Note: the PDK is modified. The flow below ran on ASAP7 with modified .lib files, in which the cells' delays, pin capacitances and power were randomly rescaled. The results are therefore not those of the original ASAP7. The other PDK files (.lef, .gds, wire RC) are unchanged.

===== src/rtl/ir_key_ctrl.sv =====
// ir_key_ctrl: NEC IR key-event sequencer (press / hold / release) feeding a FWFT event FIFO.
// Optional macro IR_ADDR_FILTER_EN: drop frames whose address differs from DEV_ADDR.
module ir_key_ctrl #(
    parameter int unsigned TIMEOUT_US = 120000,
    parameter int unsigned HOLD_RPTS  = 4,
    parameter int unsigned HOLD_RATE  = 2,
    parameter int unsigned FIFO_DEPTH = 4,
    parameter logic [7:0]  DEV_ADDR   = 8'h00
) (
    input  logic       clk_1m,
    input  logic       rst_n,
    input  logic       frame_stb,
    input  logic [7:0] frame_addr,
    input  logic [7:0] frame_cmd,
    input  logic [7:0] frame_cmd_n,
    input  logic       rpt_stb,
    output logic       evt_valid,
    output logic [7:0] evt_code,
    output logic [1:0] evt_type,
    input  logic       evt_ready,
    output logic [2:0] fifo_level,
    output logic       overflow,
    input  logic       ovf_clr,
    output logic [7:0] err_cnt,
    output logic       key_down
);

    localparam int unsigned AW      = (FIFO_DEPTH > 1) ? $clog2(FIFO_DEPTH) : 1;
    localparam int unsigned CW      = $clog2(FIFO_DEPTH + 1);
    localparam int unsigned TW      = $clog2(TIMEOUT_US + 1);
    localparam int unsigned RPT_MAX = (HOLD_RPTS > HOLD_RATE) ? HOLD_RPTS : HOLD_RATE;
    localparam int unsigned RW      = $clog2(RPT_MAX + 1);

    localparam logic [1:0] EV_PRESS   = 2'b01;
    localparam logic [1:0] EV_HOLD    = 2'b10;
    localparam logic [1:0] EV_RELEASE = 2'b11;

    typedef enum logic [1:0] {
        S_IDLE,
        S_PRESSED,
        S_HOLD
    } state_t;

    state_t          state_q, state_d;
    logic [7:0]      cur_code_q, cur_code_d;
    logic [TW-1:0]   timer_q, timer_d;
    logic [RW-1:0]   rpt_cnt_q, rpt_cnt_d;
    logic            pend_press_q, pend_press_d;
    logic [7:0]      pend_code_q, pend_code_d;
    logic            skid_vld_q, skid_frame_q;
    logic [7:0]      skid_code_q;
    logic            key_down_q;
    logic            overflow_q;
    logic [7:0]      err_cnt_q;

    logic [9:0]      mem_q [FIFO_DEPTH];
    logic [AW-1:0]   wr_ptr_q, rd_ptr_q;
    logic [CW-1:0]   count_q;

    logic            addr_ok, cmd_ok, frame_ok, bad_frame;
    logic            live_frame, live_rpt, skid_vld_d;
    logic            ev_frame, ev_rpt;
    logic [7:0]      ev_code;
    logic            hit, change, timeout;
    logic [RW-1:0]   rpt_inc, rpt_lim;
    logic            push_en;
    logic [1:0]      push_type;
    logic [7:0]      push_code;
    logic            fifo_full, pop, wr_ok, drop;
    logic [9:0]      head;

`ifdef IR_ADDR_FILTER_EN
    assign addr_ok = (frame_addr == DEV_ADDR);
`else
    logic unused_addr;
    assign unused_addr = ^(frame_addr ^ DEV_ADDR);
    assign addr_ok     = 1'b1;
`endif

    assign frame_ok   = frame_stb && addr_ok;
    assign cmd_ok     = (frame_cmd == ~frame_cmd_n);
    assign bad_frame  = frame_ok && !cmd_ok;
    assign live_frame = frame_ok && cmd_ok;
    assign live_rpt   = rpt_stb && !frame_stb;

    // Arrivals during the pend_press cycle park in the skid; while the skid drains,
    // a concurrent live arrival is lost (frames are milliseconds apart in practice).
    assign skid_vld_d = pend_press_q && (live_frame || live_rpt);

    always_comb begin
        ev_frame = 1'b0;
        ev_rpt   = 1'b0;
        ev_code  = frame_cmd;
        if (pend_press_q) begin
            ev_frame = 1'b0;
        end else if (skid_vld_q) begin
            ev_frame = skid_frame_q;
            ev_rpt   = !skid_frame_q;
            ev_code  = skid_code_q;
        end else begin
            ev_frame = live_frame;
            ev_rpt   = live_rpt;
        end
    end

    assign hit     = ev_rpt || (ev_frame && (ev_code == cur_code_q));
    assign change  = ev_frame && (ev_code != cur_code_q);
    assign timeout = (timer_q == TW'(TIMEOUT_US - 1));
    assign rpt_inc = rpt_cnt_q + RW'(1);
    assign rpt_lim = (state_q == S_HOLD) ? RW'(HOLD_RATE) : RW'(HOLD_RPTS);

    always_ff @(posedge clk_1m) begin
        if (!rst_n) begin
            state_q <= S_IDLE;
        end else begin
            state_q <= state_d;
        end
    end

    always_comb begin
        state_d = state_q;
        case (state_q)
            S_IDLE: begin
                if (ev_frame) state_d = S_PRESSED;
            end
            S_PRESSED, S_HOLD: begin
                if (pend_press_q) begin
                    state_d = S_PRESSED;
                end else if (change) begin
                    state_d = S_PRESSED;
                end else if (hit) begin
                    if (state_q == S_PRESSED && rpt_inc == rpt_lim) state_d = S_HOLD;
                end else if (timeout) begin
                    state_d = S_IDLE;
                end
            end
            default: state_d = S_IDLE;
        endcase
    end

    always_comb begin
        push_en      = 1'b0;
        push_type    = EV_PRESS;
        push_code    = cur_code_q;
        cur_code_d   = cur_code_q;
        rpt_cnt_d    = rpt_cnt_q;
        timer_d      = (state_q == S_IDLE) ? '0 : timer_q + TW'(1);
        pend_press_d = 1'b0;
        pend_code_d  = pend_code_q;
        case (state_q)
            S_IDLE: begin
                if (ev_frame) begin
                    push_en    = 1'b1;
                    push_type  = EV_PRESS;
                    push_code  = ev_code;
                    cur_code_d = ev_code;
                    rpt_cnt_d  = '0;
                    timer_d    = '0;
                end
            end
            S_PRESSED, S_HOLD: begin
                if (pend_press_q) begin
                    push_en    = 1'b1;
                    push_type  = EV_PRESS;
                    push_code  = pend_code_q;
                    cur_code_d = pend_code_q;
                    rpt_cnt_d  = '0;
                    timer_d    = '0;
                end else if (change) begin
                    push_en      = 1'b1;
                    push_type    = EV_RELEASE;
                    pend_press_d = 1'b1;
                    pend_code_d  = ev_code;
                    timer_d      = '0;
                end else if (hit) begin
                    timer_d = '0;
                    if (rpt_inc == rpt_lim) begin
                        push_en   = 1'b1;
                        push_type = EV_HOLD;
                        rpt_cnt_d = '0;
                    end else begin
                        rpt_cnt_d = rpt_inc;
                    end
                end else if (timeout) begin
                    push_en   = 1'b1;
                    push_type = EV_RELEASE;
                    timer_d   = '0;
                end
            end
            default: ;
        endcase
    end

    always_ff @(posedge clk_1m) begin
        if (!rst_n) begin
            cur_code_q   <= '0;
            timer_q      <= '0;
            rpt_cnt_q    <= '0;
            pend_press_q <= 1'b0;
            pend_code_q  <= '0;
            skid_vld_q   <= 1'b0;
            skid_frame_q <= 1'b0;
            skid_code_q  <= '0;
            key_down_q   <= 1'b0;
            err_cnt_q    <= '0;
        end else begin
            cur_code_q   <= cur_code_d;
            timer_q      <= timer_d;
            rpt_cnt_q    <= rpt_cnt_d;
            pend_press_q <= pend_press_d;
            pend_code_q  <= pend_code_d;
            skid_vld_q   <= skid_vld_d;
            skid_frame_q <= live_frame;
            skid_code_q  <= frame_cmd;
            key_down_q   <= (state_d != S_IDLE);
            if (bad_frame && err_cnt_q != 8'hFF) err_cnt_q <= err_cnt_q + 8'd1;
        end
    end

    assign fifo_full = (count_q == CW'(FIFO_DEPTH));
    assign pop       = evt_valid && evt_ready;
    assign wr_ok     = push_en && (!fifo_full || pop);
    assign drop      = push_en && fifo_full && !pop;

    always_ff @(posedge clk_1m) begin
        if (!rst_n) begin
            for (int unsigned i = 0; i < FIFO_DEPTH; i++) mem_q[i] <= '0;
            wr_ptr_q   <= '0;
            rd_ptr_q   <= '0;
            count_q    <= '0;
            overflow_q <= 1'b0;
        end else begin
            if (wr_ok) begin
                mem_q[wr_ptr_q] <= {push_type, push_code};
                wr_ptr_q        <= wr_ptr_q + AW'(1);
            end
            if (pop) rd_ptr_q <= rd_ptr_q + AW'(1);
            case ({wr_ok, pop})
                2'b10:   count_q <= count_q + CW'(1);
                2'b01:   count_q <= count_q - CW'(1);
                default: count_q <= count_q;
            endcase
            if (drop) begin
                overflow_q <= 1'b1;
            end else if (ovf_clr) begin
                overflow_q <= 1'b0;
            end
        end
    end

    assign head       = mem_q[rd_ptr_q];
    assign evt_valid  = (count_q != '0);
    assign evt_code   = evt_valid ? head[7:0] : '0;
    assign evt_type   = evt_valid ? head[9:8] : '0;
    assign fifo_level = 3'(count_q);
    assign overflow   = overflow_q;
    assign err_cnt    = err_cnt_q;
    assign key_down   = key_down_q;

endmodule


===== config.mk =====
export PLATFORM = asap7
export DESIGN_NAME = ir_key_ctrl
export DESIGN_NICKNAME = d
export VERILOG_FILES = /design/src/rtl/ir_key_ctrl.sv
export SDC_FILE = /design/constraint.sdc
export NUM_CORES = 1
export LEC_CHECK = 0
export BUFFER_PORTS_ARGS = -buffer_cell BUFx2_ASAP7_75t_R
export CORE_MARGIN = 3
export CORE_UTILIZATION = 54
export CORNER = WC
export CTS_CLUSTER_DIAMETER = 30
export CTS_CLUSTER_SIZE = 10
export DETAILED_ROUTE_END_ITERATION = 7
export PLACE_DENSITY_LB_ADDON = 0.08
export SYNTH_ARGS = -nofsm -noshare
export SYNTH_HDL_FRONTEND = slang
export SYNTH_SLANG_ARGS = --single-unit
export WC_NLDM_LIB_FILES = /design/modified/asap7sc7p5t_AO_RVT_SS_nldm_211120.lib /design/modified/asap7sc7p5t_INVBUF_RVT_SS_nldm_220122.lib /design/modified/asap7sc7p5t_OA_RVT_SS_nldm_211120.lib /design/modified/asap7sc7p5t_SIMPLE_RVT_SS_nldm_211120.lib /design/modified/asap7sc7p5t_SEQ_RVT_SS_nldm_220123.lib

===== constraint.sdc =====
# times in ps, capacitances in fF
create_clock -name clk_1m -period 850 [get_ports clk_1m]
set_input_delay 170 -clock clk_1m [delete_from_list [all_inputs] [get_ports clk_1m]]
set_output_delay 170 -clock clk_1m [all_outputs]
set_load 1 [all_outputs]

===== asap7_excerpts/config.mk =====
# Excerpt of asap7/config.mk
# The design's config.mk overrides what is set with ?=.
export DONT_USE_CELLS          = *x1p*_ASAP7* *xp*_ASAP7*
export DONT_USE_CELLS          += SDF* ICG*
export IO_PLACER_H             ?= M4
export IO_PLACER_V             ?= M5
export PLACE_DENSITY ?= 0.60
export MIN_ROUTING_LAYER       ?= M2
export MIN_CLK_ROUTING_LAYER   ?= M4
export MAX_ROUTING_LAYER       ?= M7

===== asap7_excerpts/tech.lef =====
# Excerpt of asap7/lef/asap7_tech_1x_201209.lef
LAYER M2
  TYPE ROUTING ;
  DIRECTION HORIZONTAL ;
  WIDTH 0.018 ;
  PITCH 0.045 0.036 ;
END M2
LAYER M3
  TYPE ROUTING ;
  DIRECTION VERTICAL ;
  PITCH 0.036 ;
  WIDTH 0.018 ;
END M3
LAYER M4
  TYPE ROUTING ;
  DIRECTION HORIZONTAL ;
  PITCH 0.048 ;
  WIDTH 0.024 ;
END M4
LAYER M5
  TYPE ROUTING ;
  DIRECTION VERTICAL ;
  PITCH 0.048 ;
  WIDTH 0.024 ;
END M5
LAYER M6
  TYPE ROUTING ;
  DIRECTION HORIZONTAL ;
  PITCH 0.064 ;
  WIDTH 0.032 ;
END M6
LAYER M7
  TYPE ROUTING ;
  DIRECTION VERTICAL ;
  PITCH 0.064 ;
  WIDTH 0.032 ;
  TYPE ROUTING ;
  DIRECTION VERTICAL ;
END M7
# Excerpt of asap7/lef/asap7sc7p5t_28_R_1x_220121a.lef
SITE asap7sc7p5t
  CLASS CORE ;
  SIZE 0.054 BY 0.270 ;
END asap7sc7p5t

===== asap7_excerpts/setRC.tcl =====
# Excerpt of asap7/setRC.tcl
# Resistance in kohm and capacitance in fF, per um of wire. Final timing uses extracted values instead.
set_layer_rc -layer M2 -resistance 4.62311E-02 -capacitance 1.84542E-01
set_layer_rc -layer M3 -resistance 3.63251E-02 -capacitance 1.53955E-01
set_layer_rc -layer M4 -resistance 2.03083E-02 -capacitance 1.89434E-01
set_layer_rc -layer M5 -resistance 1.93005E-02 -capacitance 1.71593E-01
set_layer_rc -layer M6 -resistance 1.18619E-02 -capacitance 1.76146E-01
set_layer_rc -layer M7 -resistance 1.25311E-02 -capacitance 1.47030E-01
set_wire_rc -signal -resistance 3.23151E-02 -capacitance 1.73323E-01
set_wire_rc -clock -resistance 5.13971E-02 -capacitance 1.44549E-01

===== asap7_excerpts/modified/cells.lib =====
/* modified .lib: these are not the original PDK's values */
/* Excerpt of the modified library that the flow read. Cells: for some kinds of gate, the type with
   the most total area after synthesis of the first run. It also covers part of the worst setup path
   after synthesis of the first run. Delay tables are given for some arcs of that path, cut to the
   rows and columns near its slews and loads. Where several tables fit an arc's edges, the slowest
   sets its delay; tables that set no delay on this path are left out. Further tables are examples,
   with their first few index points only. Units and nominal conditions, the same in each file, are
   given once. Other cells, attributes and tables are omitted. */
/* /design/modified/asap7sc7p5t_AO_RVT_SS_nldm_211120.lib (modified) */
library (asap7sc7p5t_AO_RVT_SS_nldm_211120) {
  delay_model : table_lookup;
  capacitive_load_unit (1,ff);
  leakage_power_unit : "1pW";
  time_unit : "1ps";
  voltage_unit : "1V";
  nom_voltage : 0.63;
  lu_table_template (delay_template_7x7_x1) {
    variable_1 : input_net_transition;
    variable_2 : total_output_net_capacitance;
  }
  cell (AO21x2_ASAP7_75t_R) {
    area : 0.10206;
    leakage_power () {
      value : 3023.2;
    }
    pin (Y) {
      direction : output;
      function : "(A1 * A2) + (B)";
      max_capacitance : 92.16;
      timing () {
        related_pin : "A2";
        timing_sense : positive_unate;
        timing_type : combinational;
        cell_rise (delay_template_7x7_x1) {
          index_1 ("10, 20, 40, 80");
          index_2 ("1.44, 2.88, 5.76");
          values ( \
            "32.714, 38.8637, 49.543", \
            "36.1668, 42.2346, 52.9156", \
            "42.8577, 48.8986, 59.548", \
            "53.1197, 59.3628, 70.1777" \
          );
        }
      }
      timing () {
        related_pin : "B";
        timing_sense : positive_unate;
        timing_type : combinational;
        when : "(!A1 * A2)";
        cell_fall (delay_template_7x7_x1) {
          index_1 ("40, 80");
          index_2 ("1.44, 2.88, 5.76, 11.52");
          values ( \
            "49.8635, 55.4926, 64.6823, 80.7647", \
            "58.4473, 64.3039, 73.7554, 89.9747" \
          );
        }
      }
    }
    pin (A1) {
      direction : input;
      capacitance : 0.581897;
      rise_capacitance : 0.581897;
      fall_capacitance : 0.574067;
    }
    pin (A2) {
      direction : input;
      capacitance : 0.598545;
      rise_capacitance : 0.598545;
      fall_capacitance : 0.598428;
    }
    pin (B) {
      direction : input;
      capacitance : 0.599225;
      rise_capacitance : 0.594983;
      fall_capacitance : 0.599225;
    }
  }
  cell (AOI211x1_ASAP7_75t_R) {
    area : 0.17496;
    pin (Y) {
      direction : output;
      function : "(!A1 * !B * !C) + (!A2 * !B * !C)";
      max_capacitance : 46.08;
      timing () {
        related_pin : "B";
        timing_sense : negative_unate;
        timing_type : combinational;
        when : "(!A1 * A2 * !C)";
        cell_rise (delay_template_7x7_x1) {
          index_1 ("20, 40");
          index_2 ("2.88, 5.76");
          values ( \
            "46.1817, 75.1144", \
            "51.0356, 80.1325" \
          );
        }
      }
    }
    pin (A1) {
      direction : input;
      capacitance : 0.859626;
      rise_capacitance : 0.856691;
      fall_capacitance : 0.859626;
    }
    pin (A2) {
      direction : input;
      capacitance : 0.952434;
      rise_capacitance : 0.941698;
      fall_capacitance : 0.952434;
    }
    pin (B) {
      direction : input;
      capacitance : 0.926731;
      rise_capacitance : 0.916862;
      fall_capacitance : 0.926731;
    }
    pin (C) {
      direction : input;
      capacitance : 1.02198;
      rise_capacitance : 1.02198;
      fall_capacitance : 1.01876;
    }
  }
}
/* /design/modified/asap7sc7p5t_INVBUF_RVT_SS_nldm_220122.lib (modified) */
library (asap7sc7p5t_INVBUF_RVT_SS_nldm_211120) {
  lu_table_template (delay_template_7x7_x1) {
    variable_1 : input_net_transition;
    variable_2 : total_output_net_capacitance;
  }
  cell (BUFx2_ASAP7_75t_R) {
    area : 0.0729;
    leakage_power () {
      value : 4299.85;
    }
    pin (Y) {
      direction : output;
      function : "A";
      max_capacitance : 92.16;
    }
    pin (A) {
      direction : input;
      capacitance : 0.541955;
      rise_capacitance : 0.541955;
      fall_capacitance : 0.541821;
    }
  }
  cell (BUFx6f_ASAP7_75t_R) {
    area : 0.1458;
    pin (Y) {
      direction : output;
      function : "A";
      max_capacitance : 184.32;
      timing () {
        related_pin : "A";
        timing_sense : positive_unate;
        timing_type : combinational;
        cell_rise (delay_template_7x7_x1) {
          index_1 ("20, 40");
          index_2 ("5.76, 11.52, 23.04");
          values ( \
            "34.3235, 41.9866, 56.5952", \
            "41.8733, 49.6469, 64.2451" \
          );
        }
      }
    }
    pin (A) {
      direction : input;
      capacitance : 1.19759;
      rise_capacitance : 1.19759;
      fall_capacitance : 1.19628;
    }
  }
  cell (INVx1_ASAP7_75t_R) {
    area : 0.04374;
    leakage_power () {
      value : 1039.52;
    }
    pin (Y) {
      direction : output;
      function : "!A";
      max_capacitance : 46.08;
      timing () {
        related_pin : "A";
        timing_sense : negative_unate;
        timing_type : combinational;
        cell_rise (delay_template_7x7_x1) {
          index_1 ("5, 10");
          index_2 ("0.72, 1.44");
          values ( \
            "11.7245, 17.2555", \
            "13.8125, 19.3816" \
          );
        }
      }
    }
    pin (A) {
      direction : input;
      capacitance : 0.491951;
      rise_capacitance : 0.491951;
      fall_capacitance : 0.491395;
    }
  }
}
/* /design/modified/asap7sc7p5t_OA_RVT_SS_nldm_211120.lib (modified) */
library (asap7sc7p5t_OA_RVT_SS_nldm_211120) {
  lu_table_template (delay_template_7x7_x1) {
    variable_1 : input_net_transition;
    variable_2 : total_output_net_capacitance;
  }
  power_lut_template (power_template_7x7_x1) {
    variable_1 : input_transition_time;
    variable_2 : total_output_net_capacitance;
  }
  cell (OA211x2_ASAP7_75t_R) {
    area : 0.11664;
    leakage_power () {
      value : 4624.12;
    }
    pin (Y) {
      direction : output;
      function : "(A1 * B * C) + (A2 * B * C)";
      max_capacitance : 92.16;
      timing () {
        related_pin : "A1";
        timing_sense : positive_unate;
        timing_type : combinational;
        cell_rise (delay_template_7x7_x1) {
          index_1 ("5, 10, 20");
          index_2 ("1.44, 2.88, 5.76");
          values ( \
            "34.8072, 40.8097, 50.8575", \
            "36.0837, 42.0715, 52.1314", \
            "38.8081, 44.8134, 54.8557" \
          );
        }
      }
      internal_power () {
        related_pin : "C";
        when : "(!A1 * A2 * B)";
        rise_power (power_template_7x7_x1) {
          index_1 ("5, 10");
          index_2 ("1.44, 2.88");
          values ( \
            "0.0966167, 0.0991486", \
            "0.0961624, 0.0987017" \
          );
        }
      }
    }
    pin (A1) {
      direction : input;
      capacitance : 0.466094;
      rise_capacitance : 0.463556;
      fall_capacitance : 0.466094;
    }
    pin (A2) {
      direction : input;
      capacitance : 0.495845;
      rise_capacitance : 0.495845;
      fall_capacitance : 0.495382;
    }
    pin (B) {
      direction : input;
      capacitance : 0.37589;
      rise_capacitance : 0.37589;
      fall_capacitance : 0.370733;
    }
    pin (C) {
      direction : input;
      capacitance : 0.386411;
      rise_capacitance : 0.386411;
      fall_capacitance : 0.379317;
    }
  }
}
/* /design/modified/asap7sc7p5t_SIMPLE_RVT_SS_nldm_211120.lib (modified) */
library (asap7sc7p5t_SIMPLE_RVT_SS_nldm_211120) {
  lu_table_template (delay_template_7x7_x1) {
    variable_1 : input_net_transition;
    variable_2 : total_output_net_capacitance;
  }
  power_lut_template (power_template_7x7_x1) {
    variable_1 : input_transition_time;
    variable_2 : total_output_net_capacitance;
  }
  cell (AND2x2_ASAP7_75t_R) {
    area : 0.08748;
    leakage_power () {
      value : 4223.32;
    }
    pin (Y) {
      direction : output;
      function : "(A * B)";
      max_capacitance : 92.16;
    }
    pin (A) {
      direction : input;
      capacitance : 0.389322;
      rise_capacitance : 0.389322;
      fall_capacitance : 0.380324;
    }
    pin (B) {
      direction : input;
      capacitance : 0.426638;
      rise_capacitance : 0.426203;
      fall_capacitance : 0.426638;
    }
  }
  cell (AND2x4_ASAP7_75t_R) {
    area : 0.1458;
    pin (Y) {
      direction : output;
      function : "(A * B)";
      max_capacitance : 184.32;
      timing () {
        related_pin : "B";
        timing_sense : positive_unate;
        timing_type : combinational;
        cell_rise (delay_template_7x7_x1) {
          index_1 ("10, 20, 40, 80");
          index_2 ("2.88, 5.76, 11.52");
          values ( \
            "31.4918, 37.732, 48.7882", \
            "35.1955, 41.4157, 52.482", \
            "42.034, 48.242, 59.2973", \
            "51.8014, 58.1917, 69.4442" \
          );
        }
      }
    }
    pin (A) {
      direction : input;
      capacitance : 0.828947;
      rise_capacitance : 0.828947;
      fall_capacitance : 0.811941;
    }
    pin (B) {
      direction : input;
      capacitance : 0.79594;
      rise_capacitance : 0.795471;
      fall_capacitance : 0.79594;
    }
  }
  cell (AND4x1_ASAP7_75t_R) {
    area : 0.10206;
    pin (Y) {
      direction : output;
      function : "(A * B * C * D)";
      max_capacitance : 46.08;
      timing () {
        related_pin : "D";
        timing_sense : positive_unate;
        timing_type : combinational;
        cell_rise (delay_template_7x7_x1) {
          index_1 ("10, 20, 40, 80, 160");
          index_2 ("0.72, 1.44");
          values ( \
            "49.4235, 56.64", \
            "51.5352, 58.7706", \
            "55.2679, 62.4653", \
            "61.2597, 68.7032", \
            "70.6365, 78.228" \
          );
        }
      }
    }
    pin (A) {
      direction : input;
      capacitance : 0.481163;
      rise_capacitance : 0.480591;
      fall_capacitance : 0.481163;
    }
    pin (B) {
      direction : input;
      capacitance : 0.444519;
      rise_capacitance : 0.444519;
      fall_capacitance : 0.436855;
    }
    pin (C) {
      direction : input;
      capacitance : 0.441359;
      rise_capacitance : 0.441359;
      fall_capacitance : 0.432362;
    }
    pin (D) {
      direction : input;
      capacitance : 0.458038;
      rise_capacitance : 0.458038;
      fall_capacitance : 0.447878;
    }
  }
  cell (NAND2x1_ASAP7_75t_R) {
    area : 0.08748;
    leakage_power () {
      value : 1142.29;
    }
    pin (Y) {
      direction : output;
      function : "(!A) + (!B)";
      max_capacitance : 46.08;
      timing () {
        related_pin : "A";
        timing_sense : negative_unate;
        timing_type : combinational;
        cell_rise (delay_template_7x7_x1) {
          index_1 ("5, 10");
          index_2 ("0.72, 1.44, 2.88");
          values ( \
            "14.0395, 18.4912, 27.2071", \
            "15.5816, 20.0715, 28.8236" \
          );
        }
      }
      internal_power () {
        related_pin : "B";
        rise_power (power_template_7x7_x1) {
          index_1 ("5, 10");
          index_2 ("0.72, 1.44");
          values ( \
            "0.143996, 0.1485", \
            "0.138082, 0.143721" \
          );
        }
      }
    }
    pin (A) {
      direction : input;
      capacitance : 0.739919;
      rise_capacitance : 0.739919;
      fall_capacitance : 0.713936;
    }
    pin (B) {
      direction : input;
      capacitance : 0.739555;
      rise_capacitance : 0.739482;
      fall_capacitance : 0.739555;
    }
  }
  cell (NOR2x1_ASAP7_75t_R) {
    area : 0.08748;
    leakage_power () {
      value : 1514.83;
    }
    pin (Y) {
      direction : output;
      function : "(!A * !B)";
      max_capacitance : 46.08;
      timing () {
        related_pin : "A";
        timing_sense : negative_unate;
        timing_type : combinational;
        cell_rise (delay_template_7x7_x1) {
          index_1 ("5, 10, 20");
          index_2 ("0.72, 1.44, 2.88");
          values ( \
            "19.662, 26.2187, 39.1888", \
            "21.9633, 28.5686, 41.592", \
            "25.9471, 32.6017, 45.7044" \
          );
        }
      }
    }
    pin (A) {
      direction : input;
      capacitance : 1.04363;
      rise_capacitance : 1.01353;
      fall_capacitance : 1.04363;
    }
    pin (B) {
      direction : input;
      capacitance : 1.06078;
      rise_capacitance : 1.06078;
      fall_capacitance : 1.05886;
    }
  }
  cell (OR4x1_ASAP7_75t_R) {
    area : 0.10206;
    leakage_power () {
      value : 1477.12;
    }
    pin (Y) {
      direction : output;
      function : "(A) + (B) + (C) + (D)";
      max_capacitance : 46.08;
      timing () {
        related_pin : "A";
        timing_sense : positive_unate;
        timing_type : combinational;
        cell_rise (delay_template_7x7_x1) {
          index_1 ("5, 10, 20");
          index_2 ("0.72, 1.44");
          values ( \
            "17.9799, 22.5313", \
            "19.7277, 24.28", \
            "23.0255, 27.5872" \
          );
        }
      }
    }
    pin (A) {
      direction : input;
      capacitance : 0.626006;
      rise_capacitance : 0.626006;
      fall_capacitance : 0.622822;
    }
    pin (B) {
      direction : input;
      capacitance : 0.576164;
      rise_capacitance : 0.568934;
      fall_capacitance : 0.576164;
    }
    pin (C) {
      direction : input;
      capacitance : 0.571614;
      rise_capacitance : 0.56268;
      fall_capacitance : 0.571614;
    }
    pin (D) {
      direction : input;
      capacitance : 0.593189;
      rise_capacitance : 0.582279;
      fall_capacitance : 0.593189;
    }
  }
  cell (XOR2x2_ASAP7_75t_R) {
    area : 0.16038;
    leakage_power () {
      value : 5299.36;
    }
    pin (Y) {
      direction : output;
      function : "(A * !B) + (!A * B)";
      max_capacitance : 92.16;
      timing () {
        related_pin : "B";
        timing_sense : negative_unate;
        timing_type : combinational;
        when : "A";
        cell_rise (delay_template_7x7_x1) {
          index_1 ("5, 10");
          index_2 ("1.44, 2.88, 5.76");
          values ( \
            "38.4398, 43.2179, 51.467", \
            "39.8094, 44.5919, 52.839" \
          );
        }
      }
    }
    pin (A) {
      direction : input;
      capacitance : 0.771002;
      rise_capacitance : 0.712991;
      fall_capacitance : 0.771002;
    }
    pin (B) {
      direction : input;
      capacitance : 0.820052;
      rise_capacitance : 0.820052;
      fall_capacitance : 0.812768;
    }
  }
}
/* /design/modified/asap7sc7p5t_SEQ_RVT_SS_nldm_220123.lib (modified) */
library (asap7sc7p5t_SEQ_RVT_SS_nldm_220123) {
  lu_table_template (delay_template_7x7) {
    variable_1 : input_net_transition;
    variable_2 : total_output_net_capacitance;
  }
  power_lut_template (passive_power_template_7x1) {
    variable_1 : input_transition_time;
  }
  cell (DFFHQNx1_ASAP7_75t_R) {
    area : 0.2916;
    leakage_power () {
      value : 5509.42;
    }
    pin (QN) {
      direction : output;
      function : "IQN";
      max_capacitance : 46.08;
      timing () {
        related_pin : "CLK";
        timing_sense : non_unate;
        timing_type : rising_edge;
        cell_rise (delay_template_7x7) {
          index_1 ("5, 10, 20");
          index_2 ("0.72, 1.44");
          values ( \
            "85.4279, 94.903", \
            "87.6686, 97.1373", \
            "92.2321, 101.695" \
          );
        }
      }
    }
    pin (CLK) {
      direction : input;
      capacitance : 0.388575;
      rise_capacitance : 0.388513;
      fall_capacitance : 0.388575;
      internal_power () {
        when : "(!D * !QN)";
        fall_power (passive_power_template_7x1) {
          index_1 ("5, 10, 20");
          values ( \
            "0.451302, 0.449199, 0.445102" \
          );
        }
      }
    }
    pin (D) {
      direction : input;
      capacitance : 0.456512;
      rise_capacitance : 0.456512;
      fall_capacitance : 0.451232;
    }
    ff (IQN,IQNN) {
      clocked_on : "CLK";
      next_state : "!D";
    }
  }
}

(results with the modified .lib)
# --- The excerpt's cells in the synthesized netlist of the first run ---
synth_cells_by_type:
  columns: ["cell", "n", "total_area_um2"]
  rows:
  - ["DFFHQNx1", 108, 31.493]
  - ["OA211x2", 85, 9.914]
  - ["NAND2x1", 66, 5.774]
  - ["INVx1", 95, 4.155]
  - ["BUFx2", 49, 3.572]
  - ["AND2x2", 40, 3.499]
  - ["AO21x2", 31, 3.164]
  - ["AND4x1", 27, 2.756]
  - ["XOR2x2", 11, 1.764]
  - ["OR4x1", 15, 1.531]
  - ["BUFx6f", 7, 1.021]
  - ["AOI211x1", 4, 0.700]
  - ["NOR2x1", 8, 0.700]
  - ["AND2x4", 1, 0.146]
  - ["types not in the excerpt (34)", 175, 19.581]
  - ["total", 722, 89.769]

# --- Worst setup path after synthesis of the first run, arc by arc ---
# Ideal clock, no wire load.
synth_launch:
  path_type: "input -> register"
  port_arrival_ps: 170.0
synth_arcs:
  columns: ["cell", "pins", "edges", "in_slew_ps", "fanout", "output_load_fF", "arc_delay_ps", "t_out_ps"]
  rows:
  - ["XOR2x2", "B->Y", "fall->rise", 0.0, 1, 0.46, 33.8, 203.8]
  - ["AND4x1", "D->Y", "rise->rise", 10.8, 2, 1.39, 56.3, 260.1]
  - ["AND2x4", "B->Y", "rise->rise", 35.9, 6, 4.08, 43.2, 303.4]
  - ["AOI221x1", "A1->Y", "rise->fall", 25.1, 5, 2.42, 46.2, 349.6]
  - ["AO21x2", "B->Y", "fall->fall", 69.4, 6, 5.11, 69.2, 418.8]
  - ["AOI211x1", "B->Y", "fall->rise", 38.8, 9, 5.29, 75.1, 493.9]
  - ["AND4x1", "D->Y", "rise->rise", 131.7, 1, 1.20, 72.3, 566.2]
  - ["BUFx6f", "A->Y", "rise->rise", 35.1, 10, 6.44, 40.9, 607.1]
  - ["AO21x2", "A2->Y", "rise->rise", 25.3, 1, 0.46, 33.8, 640.9]
synth_capture:
  t_arrival_ps: 640.9
  t_required_ps: 814.9
  path_slack_ps: 173.9

(results with the modified .lib)
==> results.cfg, run 1 <==
[route]
remaining_drc_errors = 0
m3RoutedLength_um = 829
finalWirelength_mm = 1.756
wl_m2_um = 690
dr_wl_m4_um = 188
detail_route.iter0.violations = 150
firstDrtPassIters = 4
viasPerCell = 7.629
vias_post_dr = 6279
route.antenna.remaining_nets = 0
wl_per_cell_um = 2.134

[timing]
hold_vio_cnt_final = 0
rsz0062_at_grt = no
tightest_slew_ps = 195.4
relSlewSlack_pct = 38.94
timing.setup.tns_ps = 0
min_period_over_period_pct = 91.18
timing.final.ws_setup_ps = 74.97
fmaxAchievable_mhz = 1290
final-setup-viol-count = 0
post-route-min-period_ps = 775.0
finalClockSkew_ps = 8.566
slew_viol_final = 0

[pwr]
powerDensity_nw_per_um2 = 2117
power.total_uw = 196.9
total_leakage_power_nw = 2211
power.ir.vdd_worst_mv = 0.8594

[synthesis]
syn_area_um2 = 89.77
yosys-top-cells-area = DFFHQNx1_ASAP7_75t_R 35%, OA211x2_ASAP7_75t_R 11%, NAND2x1_ASAP7_75t_R 6.4%
synth.ff_latch_count = 108
syn_avg_cell_area_um2 = 0.1243
ys_warn_count = 1
async_reset_ff_share_pct = 0
ys_dominant_reg_cell = DFFHQNx1_ASAP7_75t_R
synth_cell_types = 48
yosysTopAreaCell = DFFHQNx1_ASAP7_75t_R
synthesis.nets = 752
synth.top_cells.by_count = 108 x DFFHQNx1_ASAP7_75t_R, 95 x INVx1_ASAP7_75t_R, 85 x OA211x2_ASAP7_75t_R
synth_most_common_cell = DFFHQNx1_ASAP7_75t_R
syn_inst = 722
synth_top_area_share_pct = 35.08
sequential_element_share_of_the_synthesized_area_pct = 35.08

[setup_path]
r2r_slack_ps = 75
crit-reg2reg-capture = mem_q[2][1]
crit_arrival_ps = 865
worst_path_dominant_cell_family = compound AO/OA/AOI/OAI gates
crit_path_max_fanout = 30
startpoint_kind_of_the_worst_setup_timing_path = register
timing_worst_setup_path_type = register to register
worst-endpoint-required_ps = 940
cpMaxStageDelayCell = DFFHQNx2_ASAP7_75t_R
critPathCaptureType = register
regToRegStartpoint = pend_press_q
timing.critical_path.buf_inv = 2
cell_count_of_the_worst_reg_to_reg_path = 9
timing.critical_path.slowest_cell_delay_ps = 148
crit_chain = BUFx3 > AND4x1 > OR4x1 > AND4x1 > AO32x2 > BUFx3 > AO211x2 > OA211x2 > AO31x2

[flow_run]
drv_cap = 0

[finish]
postLayoutCellArea_um2 = 92.98
fin_nets = 757
final_core_util_pct = 58.25
diodes = 0
layout-drive-gt1-share_pct = 40.36
syn2layout_area_growth_pct = 3.573

[cts]
post_cts_hold_buffer_count = 0
post_cts.resized_instances = 0
cts_buffers = 9
cts_max_path_buffers = 2
clock_latency_ps = 116
htreeDepth = 3
cts_root_buffer = BUFx4_ASAP7_75t_R
clkSlewWorstSetupHoldPaths_ps = 49
clock_sink_count = 108
tritoncts = built
cts.repair_timing.setup_buffer_count = 0

[hold_path]
worst_hold_endpoint = overflow
timing.hold.worst_path_depth = 3
min-delay-path-class = input port to register
hp-start = ovf_clr

[place]
portBuffers = 45
place_hpwl_mm = 1.280
dp_slack_ps = 52.54
gpl.final_weighted_congestion = 0.5654
postPlaceCellArea_um2 = 91.30

[floorplanning]
initial_core_util_pct = 56.24
core_area_um2 = 159.6
design.die.area_um2 = 356.9
die_width_um = 18.89
num_io_pins = 54
dieHeight_um = 18.89
std_cell_rows = 46

[status]
status = finished clean

[grt]
grt.total_usage_pct = 5.823
grt_max_degree = 39
grt_first_pass_wirelength_mm = 2.810
global_route.overflow_total = 0
number_of_global_route_vias_before_repair = 5838
-- kinds of logic after synthesis --
family / Yosys count / share of synthesized area (%)
AO/OA/AOI/OAI: 200 / 26.05
flip-flops: 108 / 35.08
buffers and inverters: 159 / 10.72
XOR/XNOR: 19 / 3.395
AND/OR/NAND/NOR: 236 / 24.75
-- layout make-up --
type                            instances  area, um2
Timing Repair Buffer                   54      3.995
Multi-Input combinational cell        455      48.65
Fill cell                             870      66.65
Inverter                               99      4.447
Sequential cell                       108      31.52
Clock buffer                           11      1.414
Tap cell                               92      2.683
Clock inverter                          4     0.2624
-- worst max path at each step --
| stage | from | to | slack (ps) | cells past startpoint |
|---|---|---|---|---|
| after floorplan | frame_cmd_n[5] | mem_q[2][6] | 174 | 9 |
| after global placement | frame_cmd[3] | mem_q[2][0] | 56 | 9 |
| after detailed placement | frame_cmd[3] | mem_q[2][6] | 53 | 9 |
| after CTS | pend_press_q | mem_q[2][1] | 83 | 9 |
| after global routing | pend_press_q | mem_q[2][1] | 56 | 9 |
| final | pend_press_q | mem_q[2][1] | 75 | 9 |
-- cell usage in the layout, fill, tap and decap left out, drive strengths merged, types with 16 or more instances in the layout --
| cell type | count |
|---|---|
| OR3 | 16 |
| AND3 | 38 |
| INV | 103 |
| BUF | 65 |
| AND4 | 29 |
| AO21 | 55 |
| AND2 | 41 |
| OA21 | 18 |
| OA211 | 85 |
| DFFHQN | 108 |
| NAND2 | 67 |
-- report_power, final --
part | switching (mW) | internal (mW) | total, mW
Clock | 0.0353 | 0.0247 | 0.0601
Combinational | 0.00830 | 0.00587 | 0.0158
Sequential | 0.00144 | 0.119 | 0.121
-- sequential cells by signal (all words and copies together) (netlist names), named ones only --
register      count
mem_q            40
timer_q          17
cur_code_q        8
err_cnt           8
pend_code_q       8
skid_code_q       8
fifo_level        3
rpt_cnt_q         3
rd_ptr_q          2
state_q           2
wr_ptr_q          2
key_down          1
overflow          1
pend_press_q      1
skid_frame_q      1
skid_vld_q        1
-- worst register-to-register path, stage delays in order, from the launching register on --
cell	delay (ps)
DFFHQNx2_ASAP7_75t_R	148
BUFx3_ASAP7_75t_R	88
AND4x1_ASAP7_75t_R	71
OR4x1_ASAP7_75t_R	30
AND4x1_ASAP7_75t_R	58
AO32x2_ASAP7_75t_R	58
BUFx3_ASAP7_75t_R	61
AO211x2_ASAP7_75t_R	126
OA211x2_ASAP7_75t_R	74
AO31x2_ASAP7_75t_R	37
-- layer usage --
| metal | global-route usage, % | part of all wire (%) |
|---|---|---|
| M2 | 12.83 | 39 |
| M3 | 11.12 | 47 |
| M4 | 2.853 | 11 |
| M5 | 1.520 | 2.7 |
| M6 | 0 | 0 |
| M7 | 0 | 0 |
-- metrics by stage --
stage,hold slack (ps),std cells
CTS,80.37,823
finish,83.27,823
floorplan,110.3,722
global route,74.91,823
detailed placement,113.8,808
global placement,114.3,808
No activity file was read; power rests on OpenSTA's default activity.
==> run 2, diff against run 1 <==
==> constraint.sdc (replaced) <==
# times in ps, capacitances in fF
create_clock -name clk_1m -period 760 [get_ports clk_1m]
set_input_delay 152 -clock clk_1m [delete_from_list [all_inputs] [get_ports clk_1m]]
set_output_delay 152 -clock clk_1m [all_outputs]
set_load 1 [all_outputs]
(results with the modified .lib)
==> results.cfg, run 2 (same netlist as run 1, synthesis figures left out) <==
[pwr]
powerDensity_nw_per_um2 = 2384
power.ir.vdd_worst_mv = 1.040
switching_power_uw = 52.24
sequentialPowerShare_pct = 60.1
power.share.switching_pct = 23.22
relative_contribution_of_combinational_cells_to_total_power_pct = 7.9
power_frac_clock_pct = 32.0
p_int_uw = 170.4
total_leakage_power_nw = 2294

[setup_path]
startpoint_kind_of_the_worst_setup_timing_path = register
cell_count_of_the_worst_reg_to_reg_path = 9
crit_chain = BUFx6f > AND4x1 > OR4x1 > AND4x1 > AO32x2 > BUFx3 > AO211x2 > AND3x1 > AO21x1
critPathCaptureType = register
worst_path_dominant_cell_family = simple AND/OR/NAND/NOR gates
regToRegStartpoint = pend_press_q
worst-endpoint-required_ps = 854
cpMaxStageDelayCell = DFFHQNx2_ASAP7_75t_R
timing_worst_setup_path_type = register to register
crit-reg2reg-capture = mem_q[3][1]
r2r_slack_ps = 29
timing.critical_path.slowest_cell_delay_ps = 166
crit_path_max_fanout = 18
cpMostUsedCell = AND4x1_ASAP7_75t_R
crit_arrival_ps = 825
timing.critical_path.buf_inv = 2

[finish]
registers.top_by_ff_count = mem_q
leading_cell_type_in_the_layout_fill_and_taps_excluded = DFFHQNx1_ASAP7_75t_R
postLayoutCellArea_um2 = 94.38
layout_common_cells = 106 x DFFHQNx1_ASAP7_75t_R, 96 x INVx1_ASAP7_75t_R, 85 x OA211x2_ASAP7_75t_R
diodes = 0
fin_cells = 835
fin_nets = 768
layout-drive-gt1-share_pct = 41.45
syn2layout_area_growth_pct = 5.132
final.fill_count = 860
biggestRegsByFlops = mem_q x40, timer_q x17
largest_register_ff_count = 40

[grt]
grt_max_degree = 64
global_route.overflow_total = 0
grt.total_usage_pct = 5.891
number_of_global_route_vias_before_repair = 5850
grt_first_pass_wirelength_mm = 2.846

[floorplanning]
initial_core_util_pct = 56.24
dieHeight_um = 18.89
die_width_um = 18.89
core_area_um2 = 159.6
std_cell_rows = 46
num_io_pins = 54
design.die.area_um2 = 356.9

[timing]
rsz0062_at_grt = no
post-route-min-period_ps = 730.9
hold_slack_ps = 67.09
slew_viol_final = 0
tightest_slew_ps = 243.6
relSlewSlack_pct = 23.88
min_period_over_period_pct = 96.17
finalClockSkew_ps = 10.47
timing.setup.tns_ps = 0
hold_vio_cnt_final = 0
fmaxAchievable_mhz = 1368
final-setup-viol-count = 0

[cts]
cts_buffers = 9
clkSlewWorstSetupHoldPaths_ps = 50
cts_root_buffer = BUFx4_ASAP7_75t_R
clock_sink_count = 108
clock_latency_ps = 117
tritoncts = built
post_cts_hold_buffer_count = 0
cts.repair_timing.setup_buffer_count = 0
htreeDepth = 3
post_cts.resized_instances = 0
cts_max_path_buffers = 2

[place]
gpl.final_weighted_congestion = 0.5619
postPlaceCellArea_um2 = 92.26
place_hpwl_mm = 1.286
place.detailed.instances = 818
portBuffers = 45

[route]
firstDrtPassIters = 4
vias_post_dr = 6403
detail_route.iter0.violations = 205
wl_per_cell_um = 2.175
finalWirelength_mm = 1.816
remaining_drc_errors = 0
viasPerCell = 7.668
route.antenna.remaining_nets = 0

[flow_run]
drv_cap = 0

[status]
status = finished clean

[hold_path]
min-delay-path-class = input port to register
hp-start = ovf_clr
worst_hold_endpoint = overflow
timing.hold.worst_path_depth = 3
## run 2: cell count changes in the layout (fill, tap and decap cells not counted), sizes merged
cell and change:
BUF +11, AO211 +1
## run 2: worst reg2reg max path, stage delays in order, from the launching register on
cell,delay (ps)
DFFHQNx2_ASAP7_75t_R,166
BUFx6f_ASAP7_75t_R,72
AND4x1_ASAP7_75t_R,59
OR4x1_ASAP7_75t_R,29
AND4x1_ASAP7_75t_R,61
AO32x2_ASAP7_75t_R,57
BUFx3_ASAP7_75t_R,64
AO211x2_ASAP7_75t_R,113
AND3x1_ASAP7_75t_R,60
AO21x1_ASAP7_75t_R,28
## run 2: area by class of cell
class / instances / area [um2] / share of cell area (%)
multi-input cells: 456 / 48.89 / 51.80
flip-flops and latches: 108 / 31.52 / 33.40
repair buffers: 64 / 4.957 / 5.253
inverters: 99 / 4.447 / 4.712
well taps: 92 / 2.683 / 2.843
clock buffers: 12 / 1.560 / 1.653
clock inverters: 4 / 0.3208 / 0.3399
## run 2: metrics by stage
step / setup WS (ps) / power (mW) / utilization, %
2_1_floorplan: 88.59 / 0.1543 / -
3_3_place_gp: 9.664 / 0.1584 / 57.80
3_5_place_dp: 6.368 / 0.1588 / 57.80
4_1_cts: 6.308 / 0.2256 / 58.98
5_1_grt: 13.35 / 0.2309 / 59.13
6_report: 29.10 / 0.2250 / 59.13
## run 2: worst max path at each step
stage	depth (start not counted)	slack, ps	to	from
after global placement	10	10	mem_q[2][1]	frame_cmd[3]
after detailed placement	10	6	mem_q[2][1]	frame_cmd[3]
after CTS	9	6	mem_q[2][1]	pend_press_q
final	9	29	mem_q[3][1]	pend_press_q
after floorplan	9	89	mem_q[2][6]	timer_q[0]
after global routing	8	13	mem_q[0][3]	timer_q[1]
## run 2: metal layers
metal / vias to the layer above / track usage [%] / wire (um)
M5: 0 / 1.201 / 31
M6: 0 / 0 / 0
M7: - / 0 / 0
M4: 31 / 2.605 / 201
M3: 381 / 11.76 / 873
M1: 2541 / - / -
M2: 3450 / 12.91 / 711
## run 2: power groups by stage
stage / Combinational (mW) / Clock [mW] / Sequential (mW)
2_1_floorplan: 0.0138 / 0 / 0.141
3_3_place_gp: 0.0174 / 0 / 0.141
3_5_place_dp: 0.0177 / 0 / 0.141
4_1_cts: 0.0177 / 0.0727 / 0.135
5_1_grt: 0.0187 / 0.0768 / 0.135
6_report: 0.0177 / 0.0720 / 0.135
